Note: the PDK is modified. The flow below ran on IHP SG13G2 with a modified .lib file, in which the cells' delays, pin capacitances and power were randomly rescaled. The results are therefore not those of the original IHP SG13G2. The other PDK files (.lef, .gds, wire RC) are unchanged.

### src/rtl/serial_add_pkg.sv
// Shared definitions for the bit-serial add/subtract controller:
// FSM state encoding and the default operand width.
package serial_add_pkg;

    localparam int unsigned DEFAULT_WIDTH = 32;

    typedef enum logic [1:0] {
        IDLE = 2'd0,
        RUN  = 2'd1,
        DONE = 2'd2
    } state_e;

endpackage : serial_add_pkg

### src/rtl/serial_add_ctrl_b_cell.sv
// Single-bit generate/propagate/sum cell shared by the serial adder.
module B_Cell (
    input  logic x,
    input  logic y,
    input  logic c,
    output logic g,
    output logic p,
    output logic s
);

    assign g = x & y;
    assign p = x ^ y;
    assign s = p ^ c;

endmodule : B_Cell

### src/rtl/serial_add_ctrl.sv
// Bit-serial adder/subtractor controller: one B_Cell processes one bit per
// cycle, LSB first. Subtraction is a + ~b + 1 (b inverted, carry seeded to 1).
// Optional signed-overflow flag enabled by defining SERIAL_ADD_OVF_EN.
module serial_add_ctrl
    import serial_add_pkg::*;
#(
    parameter int unsigned WIDTH = DEFAULT_WIDTH
) (
    input  logic             clock,
    input  logic             clear,
    input  logic             start,
    input  logic             sub,
    input  logic [WIDTH-1:0] a,
    input  logic [WIDTH-1:0] b,
    output logic             busy,
    output logic             done,
    output logic [WIDTH-1:0] result,
    output logic             cout,
    output logic             overflow
);

    localparam int unsigned CW = $clog2(WIDTH) + 1;
    localparam logic [CW-1:0] LAST_BIT = CW'(WIDTH - 1);

    state_e           state_q, state_d;
    logic [CW-1:0]    cnt_q, cnt_d;
    logic [WIDTH-1:0] a_sh_q, a_sh_d;
    logic [WIDTH-1:0] b_sh_q, b_sh_d;
    logic [WIDTH-1:0] result_q, result_d;
    logic             sub_q, sub_d;
    logic             carry_q, carry_d;
    logic             cout_q, cout_d;

    logic cell_g, cell_p, cell_s;

    B_Cell u_cell (
        .x (a_sh_q[0]),
        .y (b_sh_q[0] ^ sub_q),
        .c (carry_q),
        .g (cell_g),
        .p (cell_p),
        .s (cell_s)
    );

`ifdef SERIAL_ADD_OVF_EN
    logic msb_cin_q, msb_cin_d;
`endif

    // Next-state, datapath update and status outputs
    always_comb begin
        state_d  = state_q;
        cnt_d    = cnt_q;
        a_sh_d   = a_sh_q;
        b_sh_d   = b_sh_q;
        result_d = result_q;
        sub_d    = sub_q;
        carry_d  = carry_q;
        cout_d   = cout_q;
`ifdef SERIAL_ADD_OVF_EN
        msb_cin_d = msb_cin_q;
`endif
        busy = 1'b0;
        done = 1'b0;

        case (state_q)
            IDLE: begin
                if (start) begin
                    a_sh_d  = a;
                    b_sh_d  = b;
                    sub_d   = sub;
                    carry_d = sub;
                    cnt_d   = '0;
                    state_d = RUN;
                end
            end
            RUN: begin
                busy     = 1'b1;
                result_d = {cell_s, result_q[WIDTH-1:1]};
                a_sh_d   = a_sh_q >> 1;
                b_sh_d   = b_sh_q >> 1;
                carry_d  = cell_g | (cell_p & carry_q);
                if (cnt_q == LAST_BIT) begin
                    // Final bit: latch carry-out (and MSB carry-in) so they
                    // stay valid alongside result until the next start.
                    cout_d  = cell_g | (cell_p & carry_q);
`ifdef SERIAL_ADD_OVF_EN
                    msb_cin_d = carry_q;
`endif
                    state_d = DONE;
                end else begin
                    cnt_d = cnt_q + CW'(1);
                end
            end
            DONE: begin
                busy    = 1'b1;
                done    = 1'b1;
                state_d = IDLE;
            end
            default: begin
                state_d = IDLE;
            end
        endcase
    end

    // State and datapath registers with synchronous clear
    always_ff @(posedge clock) begin
        if (clear) begin
            state_q  <= IDLE;
            cnt_q    <= '0;
            a_sh_q   <= '0;
            b_sh_q   <= '0;
            result_q <= '0;
            sub_q    <= 1'b0;
            carry_q  <= 1'b0;
            cout_q   <= 1'b0;
`ifdef SERIAL_ADD_OVF_EN
            msb_cin_q <= 1'b0;
`endif
        end else begin
            state_q  <= state_d;
            cnt_q    <= cnt_d;
            a_sh_q   <= a_sh_d;
            b_sh_q   <= b_sh_d;
            result_q <= result_d;
            sub_q    <= sub_d;
            carry_q  <= carry_d;
            cout_q   <= cout_d;
`ifdef SERIAL_ADD_OVF_EN
            msb_cin_q <= msb_cin_d;
`endif
        end
    end

    assign result = result_q;
    assign cout   = cout_q;

`ifdef SERIAL_ADD_OVF_EN
    // Both terms are loaded on the final RUN edge, so the flag is valid in
    // DONE and held with result until the next operation completes.
    assign overflow = msb_cin_q ^ cout_q;
`else
    assign overflow = 1'b0;
`endif

endmodule : serial_add_ctrl

### config.mk
export PLATFORM = ihp-sg13g2
export DESIGN_NAME = serial_add_ctrl
export DESIGN_NICKNAME = d
export VERILOG_FILES = /design/src/rtl/serial_add_pkg.sv /design/src/rtl/serial_add_ctrl_b_cell.sv /design/src/rtl/serial_add_ctrl.sv
export SDC_FILE = /design/constraint.sdc
export NUM_CORES = 1
export LEC_CHECK = 0
export CAP_MARGIN = 40
export CORE_UTILIZATION = 45
export DETAILED_ROUTE_END_ITERATION = 10
export DONT_BUFFER_PORTS = 1
export LIB_FILES = /design/modified/sg13g2_stdcell_typ_1p20V_25C.lib
export PLACE_DENSITY_LB_ADDON = 0.2
export SYNTH_ARGS = -nofsm -noshare
export SYNTH_HDL_FRONTEND = slang
export SYNTH_HIERARCHICAL = 1
export SYNTH_SLANG_ARGS = --single-unit
export TNS_END_PERCENT = 1
### constraint.sdc
create_clock -name clock -period 2.3 [get_ports clock]
set_clock_uncertainty 0.15 [all_clocks]
set_input_delay 0.23 -clock clock [delete_from_list [all_inputs] [get_ports clock]]
set_output_delay 0.23 -clock clock [all_outputs]
set_load 0.01 [all_outputs]
### ihp-sg13g2_excerpts/config.mk
# Excerpt of ihp-sg13g2/config.mk
# A value set with ?= is a default, which the design's own settings replace.
export DONT_USE_CELLS += \
sg13g2_lgcp_1 \
sg13g2_sighold \
sg13g2_slgcp_1 \
sg13g2_dfrbp_2
export MIN_ROUTING_LAYER    ?= Metal2
export MAX_ROUTING_LAYER    ?= Metal5
### ihp-sg13g2_excerpts/tech.lef
# Excerpt of ihp-sg13g2/lef/sg13g2_tech.lef
LAYER Metal1
  TYPE ROUTING ;
  DIRECTION HORIZONTAL ;
  PITCH 0.42 ;
  WIDTH 0.16 ;
END Metal1
LAYER Metal2
  TYPE ROUTING ;
  DIRECTION VERTICAL ;
  PITCH 0.48 ;
  WIDTH 0.20 ;
END Metal2
LAYER Metal3
  TYPE ROUTING ;
  DIRECTION HORIZONTAL ;
  PITCH 0.42 ;
  WIDTH 0.20 ;
END Metal3
LAYER Metal4
  TYPE ROUTING ;
  DIRECTION VERTICAL ;
  PITCH 0.48 ;
  WIDTH 0.20 ;
END Metal4
LAYER Metal5
  TYPE ROUTING ;
  DIRECTION HORIZONTAL ;
  PITCH 0.42 ;
  WIDTH 0.20 ;
END Metal5
# Excerpt of ihp-sg13g2/lef/sg13g2_stdcell.lef
SITE CoreSite
  CLASS CORE ;
  SIZE 0.48 BY 3.78 ;
END CoreSite
### ihp-sg13g2_excerpts/setRC.tcl
# Excerpt of ihp-sg13g2/setRC.tcl
# kohm/um and pF/um, for estimates until the routed wires are extracted.
set_layer_rc -layer Metal2 -resistance 2.53519E-03 -capacitance 1.69121E-04
set_layer_rc -layer Metal3 -resistance 1.54329E-03 -capacitance 1.82832E-04
set_layer_rc -layer Metal4 -resistance 6.31424E-04 -capacitance 1.66454E-04
set_layer_rc -layer Metal5 -resistance 6.84051E-04 -capacitance 8.57431E-05
set_wire_rc -signal -resistance 2.07259E-03 -capacitance 1.73072E-04
set_wire_rc -clock -resistance 2.48603E-03 -capacitance 1.44812E-04
### ihp-sg13g2_excerpts/modified/cells.lib
/* modified .lib (not the original values) */
/* An excerpt, not the whole library; the values are the modified ones that the flow read. It holds,
   for a selection of cell families, the type with the most total area after synthesis (run 1). It
   also covers part of the worst setup path after synthesis (run 1). Some of that path's arcs have
   their delay table, with only the index points near the path's slews and loads. Of an arc's
   conditions, only those that set its delay on the path are kept. The other tables are samples, cut
   to their first index points. Other cells, attributes and tables are omitted. */
/* /design/modified/sg13g2_stdcell_typ_1p20V_25C.lib (modified) */
library (sg13g2_stdcell_typ_1p20V_25C) {
  delay_model : table_lookup;
  capacitive_load_unit (1,pf);
  leakage_power_unit : "1pW";
  time_unit : "1ns";
  voltage_unit : "1V";
  input_threshold_pct_fall : 50;
  input_threshold_pct_rise : 50;
  nom_voltage : 1.2;
  output_threshold_pct_fall : 50;
  output_threshold_pct_rise : 50;
  slew_lower_threshold_pct_fall : 20;
  slew_lower_threshold_pct_rise : 20;
  slew_upper_threshold_pct_fall : 80;
  slew_upper_threshold_pct_rise : 80;
  power_lut_template (POWER_7x7ds1) {
    variable_1 : input_transition_time;
    variable_2 : total_output_net_capacitance;
  }
  lu_table_template (TIMING_DELAY_7x7ds1) {
    variable_1 : input_net_transition;
    variable_2 : total_output_net_capacitance;
  }
  power_lut_template (passive_POWER_7x1ds1) {
    variable_1 : input_transition_time;
  }
  cell (sg13g2_a21oi_1) {
    area : 9.072;
    cell_leakage_power : 120.201;
    pin (Y) {
      direction : "output";
      function : "!((A1*A2)+B1)";
      timing () {
        related_pin : "B1";
        timing_sense : negative_unate;
        timing_type : combinational;
        when : "(A1 * !A2)";
        cell_fall (TIMING_DELAY_7x7ds1) {
          index_1 ("0.0186, 0.0966");
          index_2 ("0.001, 0.0234, 0.039");
          values ( \
            "0.0182541, 0.0609695, 0.0894456", \
            "0.0361198, 0.0988289, 0.129791" \
          );
        }
      }
    }
    pin (A1) {
      direction : "input";
      capacitance : 0.00289336;
    }
    pin (A2) {
      direction : "input";
      capacitance : 0.00292751;
    }
    pin (B1) {
      direction : "input";
      capacitance : 0.00276316;
    }
  }
  cell (sg13g2_and2_1) {
    area : 9.072;
    cell_leakage_power : 156.875;
    pin (X) {
      direction : "output";
      function : "(A*B)";
    }
    pin (A) {
      direction : "input";
      capacitance : 0.0020849;
    }
    pin (B) {
      direction : "input";
      capacitance : 0.00207962;
    }
  }
  cell (sg13g2_and2_2) {
    area : 10.8864;
    pin (X) {
      direction : "output";
      function : "(A*B)";
      timing () {
        related_pin : "B";
        timing_sense : positive_unate;
        timing_type : combinational;
        cell_fall (TIMING_DELAY_7x7ds1) {
          index_1 ("0.0186, 0.0966");
          index_2 ("0.001, 0.0468, 0.078");
          values ( \
            "0.073752, 0.137779, 0.172961", \
            "0.113005, 0.177891, 0.213108" \
          );
        }
      }
    }
    pin (A) {
      direction : "input";
      capacitance : 0.00208168;
    }
    pin (B) {
      direction : "input";
      capacitance : 0.00209364;
    }
  }
  cell (sg13g2_buf_16) {
    area : 45.36;
    cell_leakage_power : 1593.2;
    pin (X) {
      direction : "output";
      function : "A";
      timing () {
        related_pin : "A";
        timing_sense : positive_unate;
        timing_type : combinational;
        cell_fall (TIMING_DELAY_7x7ds1) {
          index_1 ("0.0186, 0.0966, 0.174");
          index_2 ("0.001, 0.3744");
          values ( \
            "0.0467109, 0.0958744", \
            "0.0741162, 0.124237", \
            "0.092312, 0.143944" \
          );
        }
      }
    }
    pin (A) {
      direction : "input";
      capacitance : 0.0168794;
    }
  }
  cell (sg13g2_buf_4) {
    area : 14.5152;
    pin (X) {
      direction : "output";
      function : "A";
      timing () {
        related_pin : "A";
        timing_sense : positive_unate;
        timing_type : combinational;
        cell_fall (TIMING_DELAY_7x7ds1) {
          index_1 ("0.0186, 0.0966, 0.174");
          index_2 ("0.001, 0.0936, 0.156");
          values ( \
            "0.046209, 0.093718, 0.119924", \
            "0.0738854, 0.122141, 0.148462", \
            "0.0921485, 0.141948, 0.168246" \
          );
        }
      }
    }
    pin (A) {
      direction : "input";
      capacitance : 0.00366513;
    }
  }
  cell (sg13g2_dfrbpq_1) {
    area : 48.9888;
    cell_leakage_power : 459.464;
    pin (Q) {
      direction : "output";
      function : "IQ";
      timing () {
        related_pin : "CLK";
        timing_sense : non_unate;
        timing_type : rising_edge;
        cell_rise (TIMING_DELAY_7x7ds1) {
          index_1 ("0.0186, 0.0966");
          index_2 ("0.001, 0.0234, 0.039");
          values ( \
            "0.153186, 0.217125, 0.259575", \
            "0.190005, 0.254508, 0.297071" \
          );
        }
      }
    }
    pin (CLK) {
      direction : "input";
      capacitance : 0.00232653;
      internal_power () {
        rise_power (passive_POWER_7x1ds1) {
          index_1 ("0.0186, 0.0966, 0.174");
          values ( \
            "0.0166807, 0.0160974, 0.0161372" \
          );
        }
      }
    }
    pin (D) {
      direction : "input";
      capacitance : 0.00119248;
    }
    pin (RESET_B) {
      direction : "input";
      capacitance : 0.00427279;
    }
    ff (IQ,IQN) {
      clear : "RESET_B'";
      clocked_on : "CLK";
      next_state : "D";
    }
  }
  cell (sg13g2_inv_1) {
    area : 5.4432;
    cell_leakage_power : 74.3438;
    pin (Y) {
      direction : "output";
      function : "!(A)";
      timing () {
        related_pin : "A";
        timing_sense : negative_unate;
        timing_type : combinational;
        cell_rise (TIMING_DELAY_7x7ds1) {
          index_1 ("0.0186, 0.0966");
          index_2 ("0.001, 0.0234");
          values ( \
            "0.0220042, 0.0908397", \
            "0.0426217, 0.136296" \
          );
        }
      }
    }
    pin (A) {
      direction : "input";
      capacitance : 0.00240866;
    }
  }
  cell (sg13g2_nand2b_1) {
    area : 9.072;
    cell_leakage_power : 132.477;
    pin (Y) {
      direction : "output";
      function : "!(!A_N*B)";
      timing () {
        related_pin : "A_N";
        timing_sense : positive_unate;
        timing_type : combinational;
        cell_rise (TIMING_DELAY_7x7ds1) {
          index_1 ("0.0186, 0.0966, 0.174");
          index_2 ("0.001, 0.0234, 0.039");
          values ( \
            "0.0354211, 0.0799428, 0.109537", \
            "0.0580999, 0.10301, 0.132731", \
            "0.072403, 0.117724, 0.147398" \
          );
        }
      }
      internal_power () {
        related_pin : "B";
        rise_power (POWER_7x7ds1) {
          index_1 ("0.0186, 0.0966");
          index_2 ("0.001, 0.0234");
          values ( \
            "0.00240375, 0.0025839", \
            "0.00223354, 0.00242871" \
          );
        }
      }
    }
    pin (A_N) {
      direction : "input";
      capacitance : 0.00215249;
    }
    pin (B) {
      direction : "input";
      capacitance : 0.00290436;
    }
  }
  cell (sg13g2_nor2_1) {
    area : 7.2576;
    cell_leakage_power : 119.41;
    pin (Y) {
      direction : "output";
      function : "!(A+B)";
      timing () {
        related_pin : "A";
        timing_sense : negative_unate;
        timing_type : combinational;
        cell_rise (TIMING_DELAY_7x7ds1) {
          index_1 ("0.0186, 0.0966");
          index_2 ("0.001, 0.0234");
          values ( \
            "0.0285246, 0.117584", \
            "0.0446152, 0.138747" \
          );
        }
      }
    }
    pin (A) {
      direction : "input";
      capacitance : 0.00243254;
    }
    pin (B) {
      direction : "input";
      capacitance : 0.00233525;
    }
  }
  cell (sg13g2_o21ai_1) {
    area : 9.072;
    cell_leakage_power : 206.423;
    pin (Y) {
      direction : "output";
      function : "!((A1+A2)*B1)";
      timing () {
        related_pin : "A2";
        timing_sense : negative_unate;
        timing_type : combinational;
        cell_rise (TIMING_DELAY_7x7ds1) {
          index_1 ("0.0186, 0.0966, 0.174");
          index_2 ("0.001, 0.0234");
          values ( \
            "0.0426932, 0.157946", \
            "0.0641651, 0.183954", \
            "0.0792357, 0.20936" \
          );
        }
      }
      internal_power () {
        related_pin : "B1";
        rise_power (POWER_7x7ds1) {
          index_1 ("0.0186, 0.0966");
          index_2 ("0.001, 0.0234");
          values ( \
            "0.00210589, 0.0027445", \
            "0.00191518, 0.002451" \
          );
        }
      }
    }
    pin (A1) {
      direction : "input";
      capacitance : 0.00296696;
    }
    pin (A2) {
      direction : "input";
      capacitance : 0.00293973;
    }
    pin (B1) {
      direction : "input";
      capacitance : 0.00282447;
    }
  }
  cell (sg13g2_or2_1) {
    area : 9.072;
    cell_leakage_power : 139.023;
    pin (X) {
      direction : "output";
      function : "(A+B)";
      timing () {
        related_pin : "B";
        timing_sense : positive_unate;
        timing_type : combinational;
        cell_fall (TIMING_DELAY_7x7ds1) {
          index_1 ("0.0186, 0.0966, 0.174");
          index_2 ("0.001, 0.0234");
          values ( \
            "0.0834358, 0.146271", \
            "0.114438, 0.178112", \
            "0.136426, 0.20157" \
          );
        }
      }
    }
    pin (A) {
      direction : "input";
      capacitance : 0.00172812;
    }
    pin (B) {
      direction : "input";
      capacitance : 0.00160798;
    }
  }
  cell (sg13g2_tiehi) {
    area : 7.2576;
    cell_leakage_power : 96.9704;
    pin (L_HI) {
      direction : "output";
      function : "1";
    }
  }
  cell (sg13g2_xor2_1) {
    area : 14.5152;
    cell_leakage_power : 256.896;
    pin (X) {
      direction : "output";
      function : "(A^B)";
      timing () {
        related_pin : "A";
        timing_sense : non_unate;
        timing_type : combinational;
        cell_rise (TIMING_DELAY_7x7ds1) {
          index_1 ("0.0186, 0.0966");
          index_2 ("0.001, 0.0234");
          values ( \
            "0.0475682, 0.15444", \
            "0.0707451, 0.181251" \
          );
        }
      }
    }
    pin (A) {
      direction : "input";
      capacitance : 0.00488348;
    }
    pin (B) {
      direction : "input";
      capacitance : 0.00436527;
    }
  }
}
# results with the modified .lib
==> After elaboration in Yosys (flattened, before gate mapping) <==
Index checks and enable logic that the tools add are counted.
{ "totals": {"inputBits": 68, "register_bits": 107, "elab_cells": 43, "output_inout_bits": 36} }
{ "op_classes": {"n_bitwise": 6, "reduce_logical": 8, "n_eq_ne": 6, "n_mux": 14, "add_sub_neg": 1} }
{ "ops": {"columns": ["cell", "count"], "rows": [
  ["32-bit case mux with 2 select lines", 2],
  ["32-bit two-way mux", 2],
  ["6-bit two-way mux", 2],
  ["6-bit case mux with 2 select lines", 1],
  ["2-bit AND reduction", 4],
  ["6-bit by 1-bit adder with 6-bit output, second input constant", 1],
  ["6-bit by 5-bit equality test with 1-bit output, second input constant", 1],
  ["2-bit != test, second input constant", 3],
  ["2-bit two-way mux", 2],
  ["2-bit case mux with 2 select lines", 1],
  ["1-bit two-way mux", 3],
  ["3-bit AND reduction", 1],
  ["1-bit bitwise XOR", 3],
  ["1-bit AND", 2],
  ["2-bit by 1-bit equality test with 1-bit output, second input constant", 1],
  ["2-bit equality test, second input constant", 1],
  ["2-bit logical NOT", 1],
  ["1-bit case mux with 2 select lines", 1],
  ["2-bit nonzero test", 1],
  ["2-bit OR reduction", 1],
  ["1-bit bitwise OR", 1]
]} }

==> Depth between registers and ports, before layout <==
Gate-level depths: netlist (run 1).
{ "logic_depth": {"depth_word": 5, "ltp_mapped": 8, "depth_no_buf": 5} }

==> Cells and area by module <==
Netlist (run 1), hierarchy kept.
{ "by_module_without_submodules": {"columns": ["module", "cells_each", "n_inst", "area_each_um2", "seq_area_each_um2"], "rows": [
  ["serial_add_ctrl", 620, 1, 10067.8, 5241.8],
  ["B_Cell", 3, 1, 38.1, 0.0]
]} }

==> Worst setup path before layout (run 1) <==
No wires, ideal clock.
{ "synth_timing": {"kind": "in2reg", "from": "in start", "to": "reg a_sh_q[0]", "stages": 8, "t_arrival_ns": 0.711, "required_ns": 2.030, "path_buffers": 4, "setup_slack_ns": 1.319, "path_cell_list": "buf_8 or2_1 buf_4 and2_2 buf_16 buf_16 o21ai_1 a21oi_1"} }
{ "synth_between": {"elab_chain_len": 2} }
{ "synth_lines": {"columns": ["item", "line_no", "rtl"], "rows": [
  ["start: declaration", "serial_add_ctrl.sv:11", "input logic start,"],
  ["2-bit != test (no line)", null, null],
  ["2-bit AND reduction (no line)", null, null],
  ["end signal: assignment", "serial_add_ctrl.sv:122", "a_sh_q <= a_sh_d;"],
  ["end: declaration", "serial_add_ctrl.sv:27", "logic [WIDTH-1:0] a_sh_q, a_sh_d;"]
]} }
Every way passes these cells.
A chain may end at the register's enable or synchronous reset.

==> Final worst setup path (run 1) <==
{ "layout_timing": {"from": "reg state_q[0]", "to": "reg b_sh_q[26]"} }
{ "layout_between": {"elab_chain_len": 3} }
{ "layout_lines": {"columns": ["item", "line_no", "rtl"], "rows": [
  ["start: declaration", "serial_add_ctrl.sv:25", "state_e state_q, state_d;"],
  ["start signal: assignment", "serial_add_ctrl.sv:120", "state_q <= state_d;"],
  ["2-bit by 1-bit equality test with 1-bit output / 2-bit logical NOT (equally long branches)", "serial_add_ctrl.sv:65", "case (state_q)"],
  ["2-bit nonzero test (no line) / 2-bit != test (equally long branches)", null, null],
  ["2-bit AND reduction (no line)", null, null],
  ["end signal: assignment", "serial_add_ctrl.sv:123", "b_sh_q <= b_sh_d;"],
  ["end: declaration", "serial_add_ctrl.sv:28", "logic [WIDTH-1:0] b_sh_q, b_sh_d;"]
]} }
Several ways; a longest one is shown, not always the timed one.

==> Cells and area after synthesis (run 1), for the excerpt's cell types <==
{ "synth_cells_by_type": {"columns": ["cell_type", "count", "total_area_um2"], "rows": [
  ["dfrbpq_1", 107, 5241.8],
  ["o21ai_1", 114, 1034.2],
  ["nand2b_1", 112, 1016.1],
  ["a21oi_1", 94, 852.8],
  ["buf_16", 6, 272.2],
  ["buf_4", 5, 72.6],
  ["and2_1", 7, 63.5],
  ["nor2_1", 7, 50.8],
  ["inv_1", 8, 43.5],
  ["xor2_1", 3, 43.5],
  ["or2_1", 4, 36.3],
  ["and2_2", 1, 10.9],
  ["tiehi", 1, 7.3],
  ["other types (23)", 154, 1360.5],
  ["total", 623, 10105.9]
]} }

==> Worst setup path after synthesis (run 1), arc by arc <==
No wires, ideal clock.
{ "synth_launch": {"kind": "in2reg", "port_arrival_ns": 0.2300} }
{ "synth_arcs": {"columns": ["cell_type", "arc", "edge_in_out", "in_slew_ns", "fanout", "output_load_pF", "cell_delay_ns"], "rows": [
  ["buf_8", "A to X", "fall to fall", 0.0000, 5, 0.0138, 0.0434],
  ["or2_1", "B to X", "fall to fall", 0.0150, 1, 0.0035, 0.0890],
  ["buf_4", "A to X", "fall to fall", 0.0285, 3, 0.0130, 0.0559],
  ["and2_2", "B to X", "fall to fall", 0.0189, 1, 0.0166, 0.0957],
  ["buf_16", "A to X", "fall to fall", 0.0405, 10, 0.0969, 0.0671],
  ["buf_16", "A to X", "fall to fall", 0.0255, 10, 0.0278, 0.0527],
  ["o21ai_1", "A2 to Y", "fall to rise", 0.0159, 1, 0.0028, 0.0514],
  ["a21oi_1", "B1 to Y", "rise to fall", 0.0485, 1, 0.0012, 0.0256]
]} }
{ "synth_capture": {"t_arrival_ns": 0.7107, "required_ns": 2.0296, "setup_slack_ns": 1.3189} }

# results with the modified .lib
==> flow_summary.json, run 1 <==
{
  "run_status": "complete, but fails checks",
  "violated_checks": "max-fanout violations",
  "dr.first_iter.drc_count": 244,
  "cts_resized": 0,
  "grt_util_metal2_pct": 18.7,
  "top_usage_layer": "Metal2",
  "globalRouteOverflowTotal": 0,
  "die-height_um": 185,
  "area_of_the_core_sq_um": 22000,
  "clock_sink_count": 107,
  "cellPowerDensity_nw_per_um2": 512,
  "slowest_delay_ns": 0.17,
  "synth_top_area_cell": "dfrbpq_1",
  "num_tap_cells": 0,
  "mean_number_of_vias_per_cell": 5.73,
  "ys_dominant_reg_cell": "dfrbpq_1",
  "share_of_layout_cells_above_drive_strength_1_pct": 3.66,
  "endpoint_kind": "flop",
  "synthToLayoutAreaGrowth_pct": 13.7,
  "tightest_slew_ns": 0.178,
  "cts_inserted_buffers": 17,
  "clk_pin_slew_worst_paths_ns": 0.02,
  "wirelength_um": 18100,
  "critical_path_peak_fanout": 8,
  "place.detailed.hpwl_um": 13500,
  "drv_cap": 0,
  "grt_first_pass_wirelength_um": 28300,
  "seq_power_share_pct": 68.5,
  "start_util_pct": 45.9,
  "crit_path_cell_trace": "buf_1 -> buf_1 -> buf_1 -> buf_1 -> buf_1 -> nand2b_1 -> o21ai_1 -> a21oi_1",
  "grt_pass1_vias": 4458,
  "netlist_top_cells_area": "dfrbpq_1, o21ai_1, nand2b_1",
  "p_int_mw": 5.19,
  "portion_of_the_post_synthesis_area_used_by_sequential_elements_pct": 51.9,
  "htreeDepth": 4,
  "antenna-diode-count": 0,
  "gr-usage-metal4_pct": 0,
  "fin_crit_sh_pct": 53.0,
  "power_switching_uw": 690,
  "post-synth-top-area-fraction_pct": 51.9,
  "grt_util_all_layers_pct": 7.30,
  "portBuffers": 0,
  "slew_violations": 0,
  "path_common_cell": "buf_1",
  "floorplan.die.width_um": 185,
  "synthesis.area_per_instance_sq_um": 16.2,
  "fmaxAchievable_mhz": 820,
  "initial_antenna_violation_count": 0,
  "vdd.ir_drop.worst_mv": 8.55,
  "yosys_warnings": 4,
  "routed-via-count": 4374,
  "ioPinCount": 104,
  "power_leakage_nw": 1110,
  "pin_count_of_the_biggest_net_entering_global_routing": 60,
  "finalSetupTns_ns": 0,
  "number_of_instances_in_the_synthesized_netlist": 623,
  "tritoncts_clock_tree": "built",
  "power.clock.fraction_pct": 26.3,
  "timing_hold_violations_final": 0,
  "max_fanout_violation_count": 1,
  "dieArea_sq_um": 34200,
  "timing.critical_path.arrival_ns": 1.16,
  "synth_area_sq_um": 10100,
  "drt_pre_antenna_iters": 4,
  "power_switching_share_pct": 11.7,
  "fin_crit_ns": 1.22,
  "synth.distinct_cells": 36,
  "route.detailed.wl_per_inst_um": 23.7,
  "min_path_type": "input port to flop",
  "clk_latency_ns": 0.21,
  "fin_nets": 829,
  "row_count": 39,
  "postSynthRegisterBits": 107,
  "cts_buffer_depth": 2,
  "critPathSlowestCell": "dfrbpq_1",
  "worst_max_slew_margin_expressed_relative_to_the_limit_pct": 92.9,
  "gr-usage-metal3_pct": 11.3,
  "critical_path_class": "flop to flop",
  "gp_congestion": 0.495,
  "required_ns": 2.24,
  "cts-root-buf": "buf_8",
  "crit_path_start_kind": "flop",
  "route.antenna.remaining_nets": 0,
  "total_power_mw": 5.88,
  "drc": 0,
  "pwr-share-comb_pct": 5.3,
  "rsz_0062_raised_after_global_routing": "false",
  "setup_violations": 0,
  "final_hold_slack_ns": 0.0151
}
path summary, 6_finish.rpt:
check	slack, ns	startpoint	to	depth (start not counted)
worst max-delay path	1.08	state_q[0]	b_sh_q[26]	8
worst min-delay path	0.02	b[31]	b_sh_q[31]	2
worst max register to register	1.08	state_q[0]	b_sh_q[26]	8
worst min register to register	0.10	a_sh_q[13]	a_sh_q[12]	2
sequential cells by signal, summed over array words and instances (netlist names):
name	flops
b_sh_q	32
carry_q	1
a_sh_q	32
sub_q	1
cout	1
cnt_q	6
state_q	2
result	32
layout make-up:
class | count | area [sq um]
Clock inverter | 5 | 27.2
Sequential cell | 107 | 5240
Fill cell | 1266 | 10500
Multi-Input combinational cell | 450 | 4060
Timing Repair Buffer | 68 | 575
Tie cell | 108 | 784
Clock buffer | 17 | 749
Inverter | 9 | 50.8
logic make-up after synthesis:
kind of cell              Yosys count  share of synthesized area (%)
AOI/OAI and AO/OA                 225                           20.8
and+or+nand+nor                   222                           19.0
DFF                               107                           51.9
buffers and inverters              64                           7.79
xor gates and xnor gates            3                          0.431
other                               2                          0.144
cells in the mapped netlist, drive strengths merged, types with 3 or more instances:
cell type,instances
a21oi,96
a221oi,5
a22oi,8
and2,8
buf,55
dfrbpq,107
inv,9
nand2,78
nand2b,113
nor2,8
nor3,3
o21ai,114
or2,4
xor2,3
layer usage:
metal	routed length, um	part of all wire [%]
Metal2	10000	55
Metal3	7870	43
Metal4	199	1.1
Metal5	5	0.028
through the flow:
step	cells	util [%]	instance area [sq um]	setup WS (ns)
final	764	52.2	11500	1.08
after global routing	764	52.2	11500	0.960
after CTS	758	52.0	11400	1.08
after detailed placement	727	47.8	10500	1.06
after global placement	727	47.8	10500	1.12
after floorplan	729	-	10900	1.32
worst max-delay path, delay by kind of cell, from the launching register on:
family / cells / cell delay, ns
AOI/OAI and AO/OA: 2 / 0.08
and+or+nand+nor: 1 / 0.06
buffers and inverters: 5 / 0.64
DFF: 1 / 0.17
what timing repair did:
item / 4_1_cts / 5_1_grt
endpoints found under the hold margin: 46 / 0
hold buffers: 9 / 0
setup buffers: 0 / 0
power by group through the flow:
| stage | Sequential, mW | Clock, mW | Combinational, mW |
|---|---|---|---|
| floorplan | 4.04 | 0 | 0.287 |
| global placement | 4.05 | 0 | 0.279 |
| detailed placement | 4.05 | 0 | 0.284 |
| CTS | 4.03 | 1.58 | 0.303 |
| global route | 4.03 | 1.65 | 0.350 |
| finish | 4.03 | 1.54 | 0.309 |
placed cells by master (no fill, tap or decap), types with 2 or more instances in the layout:
| cell type | instances |
|---|---|
| o21ai_1 | 114 |
| nand2b_1 | 112 |
| dfrbpq_1 | 107 |
| tiehi | 107 |
| a21oi_1 | 94 |
| nand2_1 | 76 |
| buf_1 | 59 |
| buf_16 | 16 |
| inv_1 | 13 |
| dlygate4sd3_1 | 9 |
| a22oi_1 | 8 |
| nor2_1 | 7 |
| and2_1 | 7 |
| a221oi_1 | 5 |
| or2_1 | 4 |
| xor2_1 | 3 |
| nand2_2 | 2 |
| a21oi_2 | 2 |
| nor3_1 | 2 |
| a21o_1 | 2 |
Power figures use the tool's default switching activity.
==> run 2, diff against run 1 <==
==> constraint.sdc (replaced) <==
create_clock -name clock -period 1.25 [get_ports clock]
set_clock_uncertainty 0.15 [all_clocks]
set_input_delay 0.125 -clock clock [delete_from_list [all_inputs] [get_ports clock]]
set_output_delay 0.125 -clock clock [all_outputs]
set_load 0.01 [all_outputs]
# results with the modified .lib
==> run 2 against run 1 <==
Compared with the run above:
- clock-buffer cell count is the same
- largest cell class unchanged
- non-clock buffer count increased by 110
- sequential power up 84%
- register-to-register slack got worse by 1.0 ns
- global-route usage is 0.55 points higher
- final area up 15%
- wire length up 11%
- critical path depth fell by 1
- sequential cell count is the same
- total power increased by 87%
- highest routed layer unchanged
- the flow finishes with violations (negative hold slack, max-fanout violations)
==> flow_summary.json, run 2 (synthesis results as in run 1) <==
{
  "start_util_pct": 45.9,
  "routed-via-count": 4827,
  "endpoint_kind": "flop",
  "fin_nets": 939,
  "total_power_mw": 11.0,
  "gp_congestion": 0.497,
  "dr.first_iter.drc_count": 286,
  "globalRouteOverflowTotal": 0,
  "fmaxAchievable_mhz": 850,
  "crit_path_start_kind": "input port",
  "regToRegSetupSlack_ns": 0.08,
  "worst_r2r_path_depth": 6,
  "metal4_length_um": 852,
  "mostFrequentLayoutCells": "o21ai_1, nand2b_1, dlygate4sd3_1",
  "worstHoldPathCells": 3,
  "regArea_sq_um": 5240,
  "setup_violations": 0,
  "r2r-start": "b_sh_q[0]",
  "layout.filler_cells": 1131,
  "finalInstanceArea_sq_um": 13200,
  "portBuffers": 0,
  "grt_pass1_vias": 4770,
  "synthToLayoutAreaGrowth_pct": 30.8,
  "utilization_pct": 60.0,
  "tightest_slew_ns": 0.182,
  "placed_area_sq_um": 10600,
  "cts-root-buf": "buf_8",
  "cts_buffer_depth": 2,
  "route.antenna.remaining_nets": 0,
  "mean_number_of_vias_per_cell": 5.52,
  "run_status": "complete, but fails checks",
  "pin_count_of_the_biggest_net_entering_global_routing": 41,
  "drv_cap": 0,
  "clk_pin_slew_worst_paths_ns": 0.02,
  "die-height_um": 185,
  "share_of_layout_cells_above_drive_strength_1_pct": 4.00,
  "area_of_the_core_sq_um": 22000,
  "num_tap_cells": 0,
  "worst_max_slew_margin_expressed_relative_to_the_limit_pct": 92.7,
  "crit_path_cell_trace": "dlygate4sd3_1 -> buf_1 -> buf_2 -> nand2b_2 -> nand3b_1 -> dlygate4sd3_1 -> a21oi_1",
  "fin_crit_sh_pct": 94.1,
  "critical_path_peak_fanout": 40,
  "dieArea_sq_um": 34200,
  "required_ns": 1.19,
  "clock_sink_count": 107,
  "row_count": 39,
  "antenna-diode-count": 0,
  "layout.cells.most_common": "o21ai_1",
  "place.detailed.hpwl_um": 13600,
  "violated_checks": "negative hold slack, max-fanout violations",
  "slew_violations": 0,
  "fin_crit_ns": 1.18,
  "critPathSlowestCell": "dlygate4sd3_1",
  "drc": 0,
  "rsz_0062_raised_after_global_routing": "true",
  "vdd.ir_drop.worst_mv": 6.35,
  "detail_route.wirelength.metal2_um": 11200,
  "hold_path_end": "a_sh_q[8]",
  "clk_latency_ns": 0.21,
  "cts_inserted_buffers": 17,
  "final_hold_slack_ns": -0.0112,
  "tritoncts_clock_tree": "built",
  "initial_antenna_violation_count": 0,
  "timing_hold_violations_final": 1,
  "cellPowerDensity_nw_per_um2": 834,
  "wirelength_um": 20100,
  "grt_first_pass_wirelength_um": 31000,
  "timing.critical_path.arrival_ns": 1.12,
  "slowest_delay_ns": 0.28,
  "grt_util_all_layers_pct": 7.85,
  "drt_pre_antenna_iters": 4,
  "max_fanout_violation_count": 1,
  "htreeDepth": 4,
  "timing.rr.end": "carry_q",
  "critical_path_class": "input port to flop",
  "path_common_cell": "dlygate4sd3_1",
  "power_leakage_nw": 976,
  "highest_layer": "Metal5",
  "floorplan.die.width_um": 185,
  "timing.hold.worst.start": "start",
  "multiInputGateArea_sq_um": 4060,
  "min_path_type": "input port to flop",
  "wl_metal3_um": 7990,
  "route.detailed.wl_per_inst_um": 23.0,
  "ioPinCount": 104
}
run 2: cell type report:
cell class,count,area share (%)
Clock buffer,17,5.67
Inverter,9,0.384
Clock inverter,5,0.206
Tie cell,108,5.93
Timing Repair Buffer,178,17.4
Multi-Input combinational cell,450,30.7
Sequential cell,107,39.7
run 2: what timing repair did:
action / CTS / global route
resized for setup: 0 / 3
setup buffers: 0 / 3
hold endpoints to repair: 105 / 0
hold buffers: 108 / 0
setup endpoints to repair: 0 / 9
run 2: worst max-delay path: cells and delay by family:
kind	cells	cell delay, ns
and+or+nand+nor	2	0.15
buffers and inverters	4	0.79
AOI/OAI and AO/OA	1	0.05
run 2: report_power, final:
group	total (mW)	internal (mW)	switching [mW]
combinational	0.761	0.430	0.331
sequential	7.42	7.35	0.0651
clock	2.84	1.93	0.910
total	11.0	9.71	1.31
run 2: through the flow:
step	setup TNS [ns]	cells	setup WS [ns]
6_report	0	874	0.0740
2_1_floorplan	0	729	0.320
3_3_place_gp	0	733	0.216
4_1_cts	0	863	0.00219
3_5_place_dp	0	733	0.157
5_1_grt	-0.0214	874	-0.0173
run 2: worst max-delay path by stage:
stage / slack, ns / depth (start not counted) / start / end
floorplan: 0.32 / 8 / state_q[0] / a_sh_q[0]
global placement: 0.22 / 6 / state_q[0] / a_sh_q[20]
detailed placement: 0.16 / 6 / state_q[0] / a_sh_q[22]
CTS: 0.002 / 5 / start / sub_q
global route: -0.02 / 7 / start / a_sh_q[30]
finish: 0.07 / 7 / start / sub_q
run 2: per-layer routing:
| layer | vias to the layer above | GRT usage [%] |
|---|---|---|
| Metal4 | 2 | 0.105 |
| Metal1 | 2570 | - |
| Metal3 | 140 | 11.1 |
| Metal2 | 2115 | 21.3 |
| Metal5 | - | 0 |
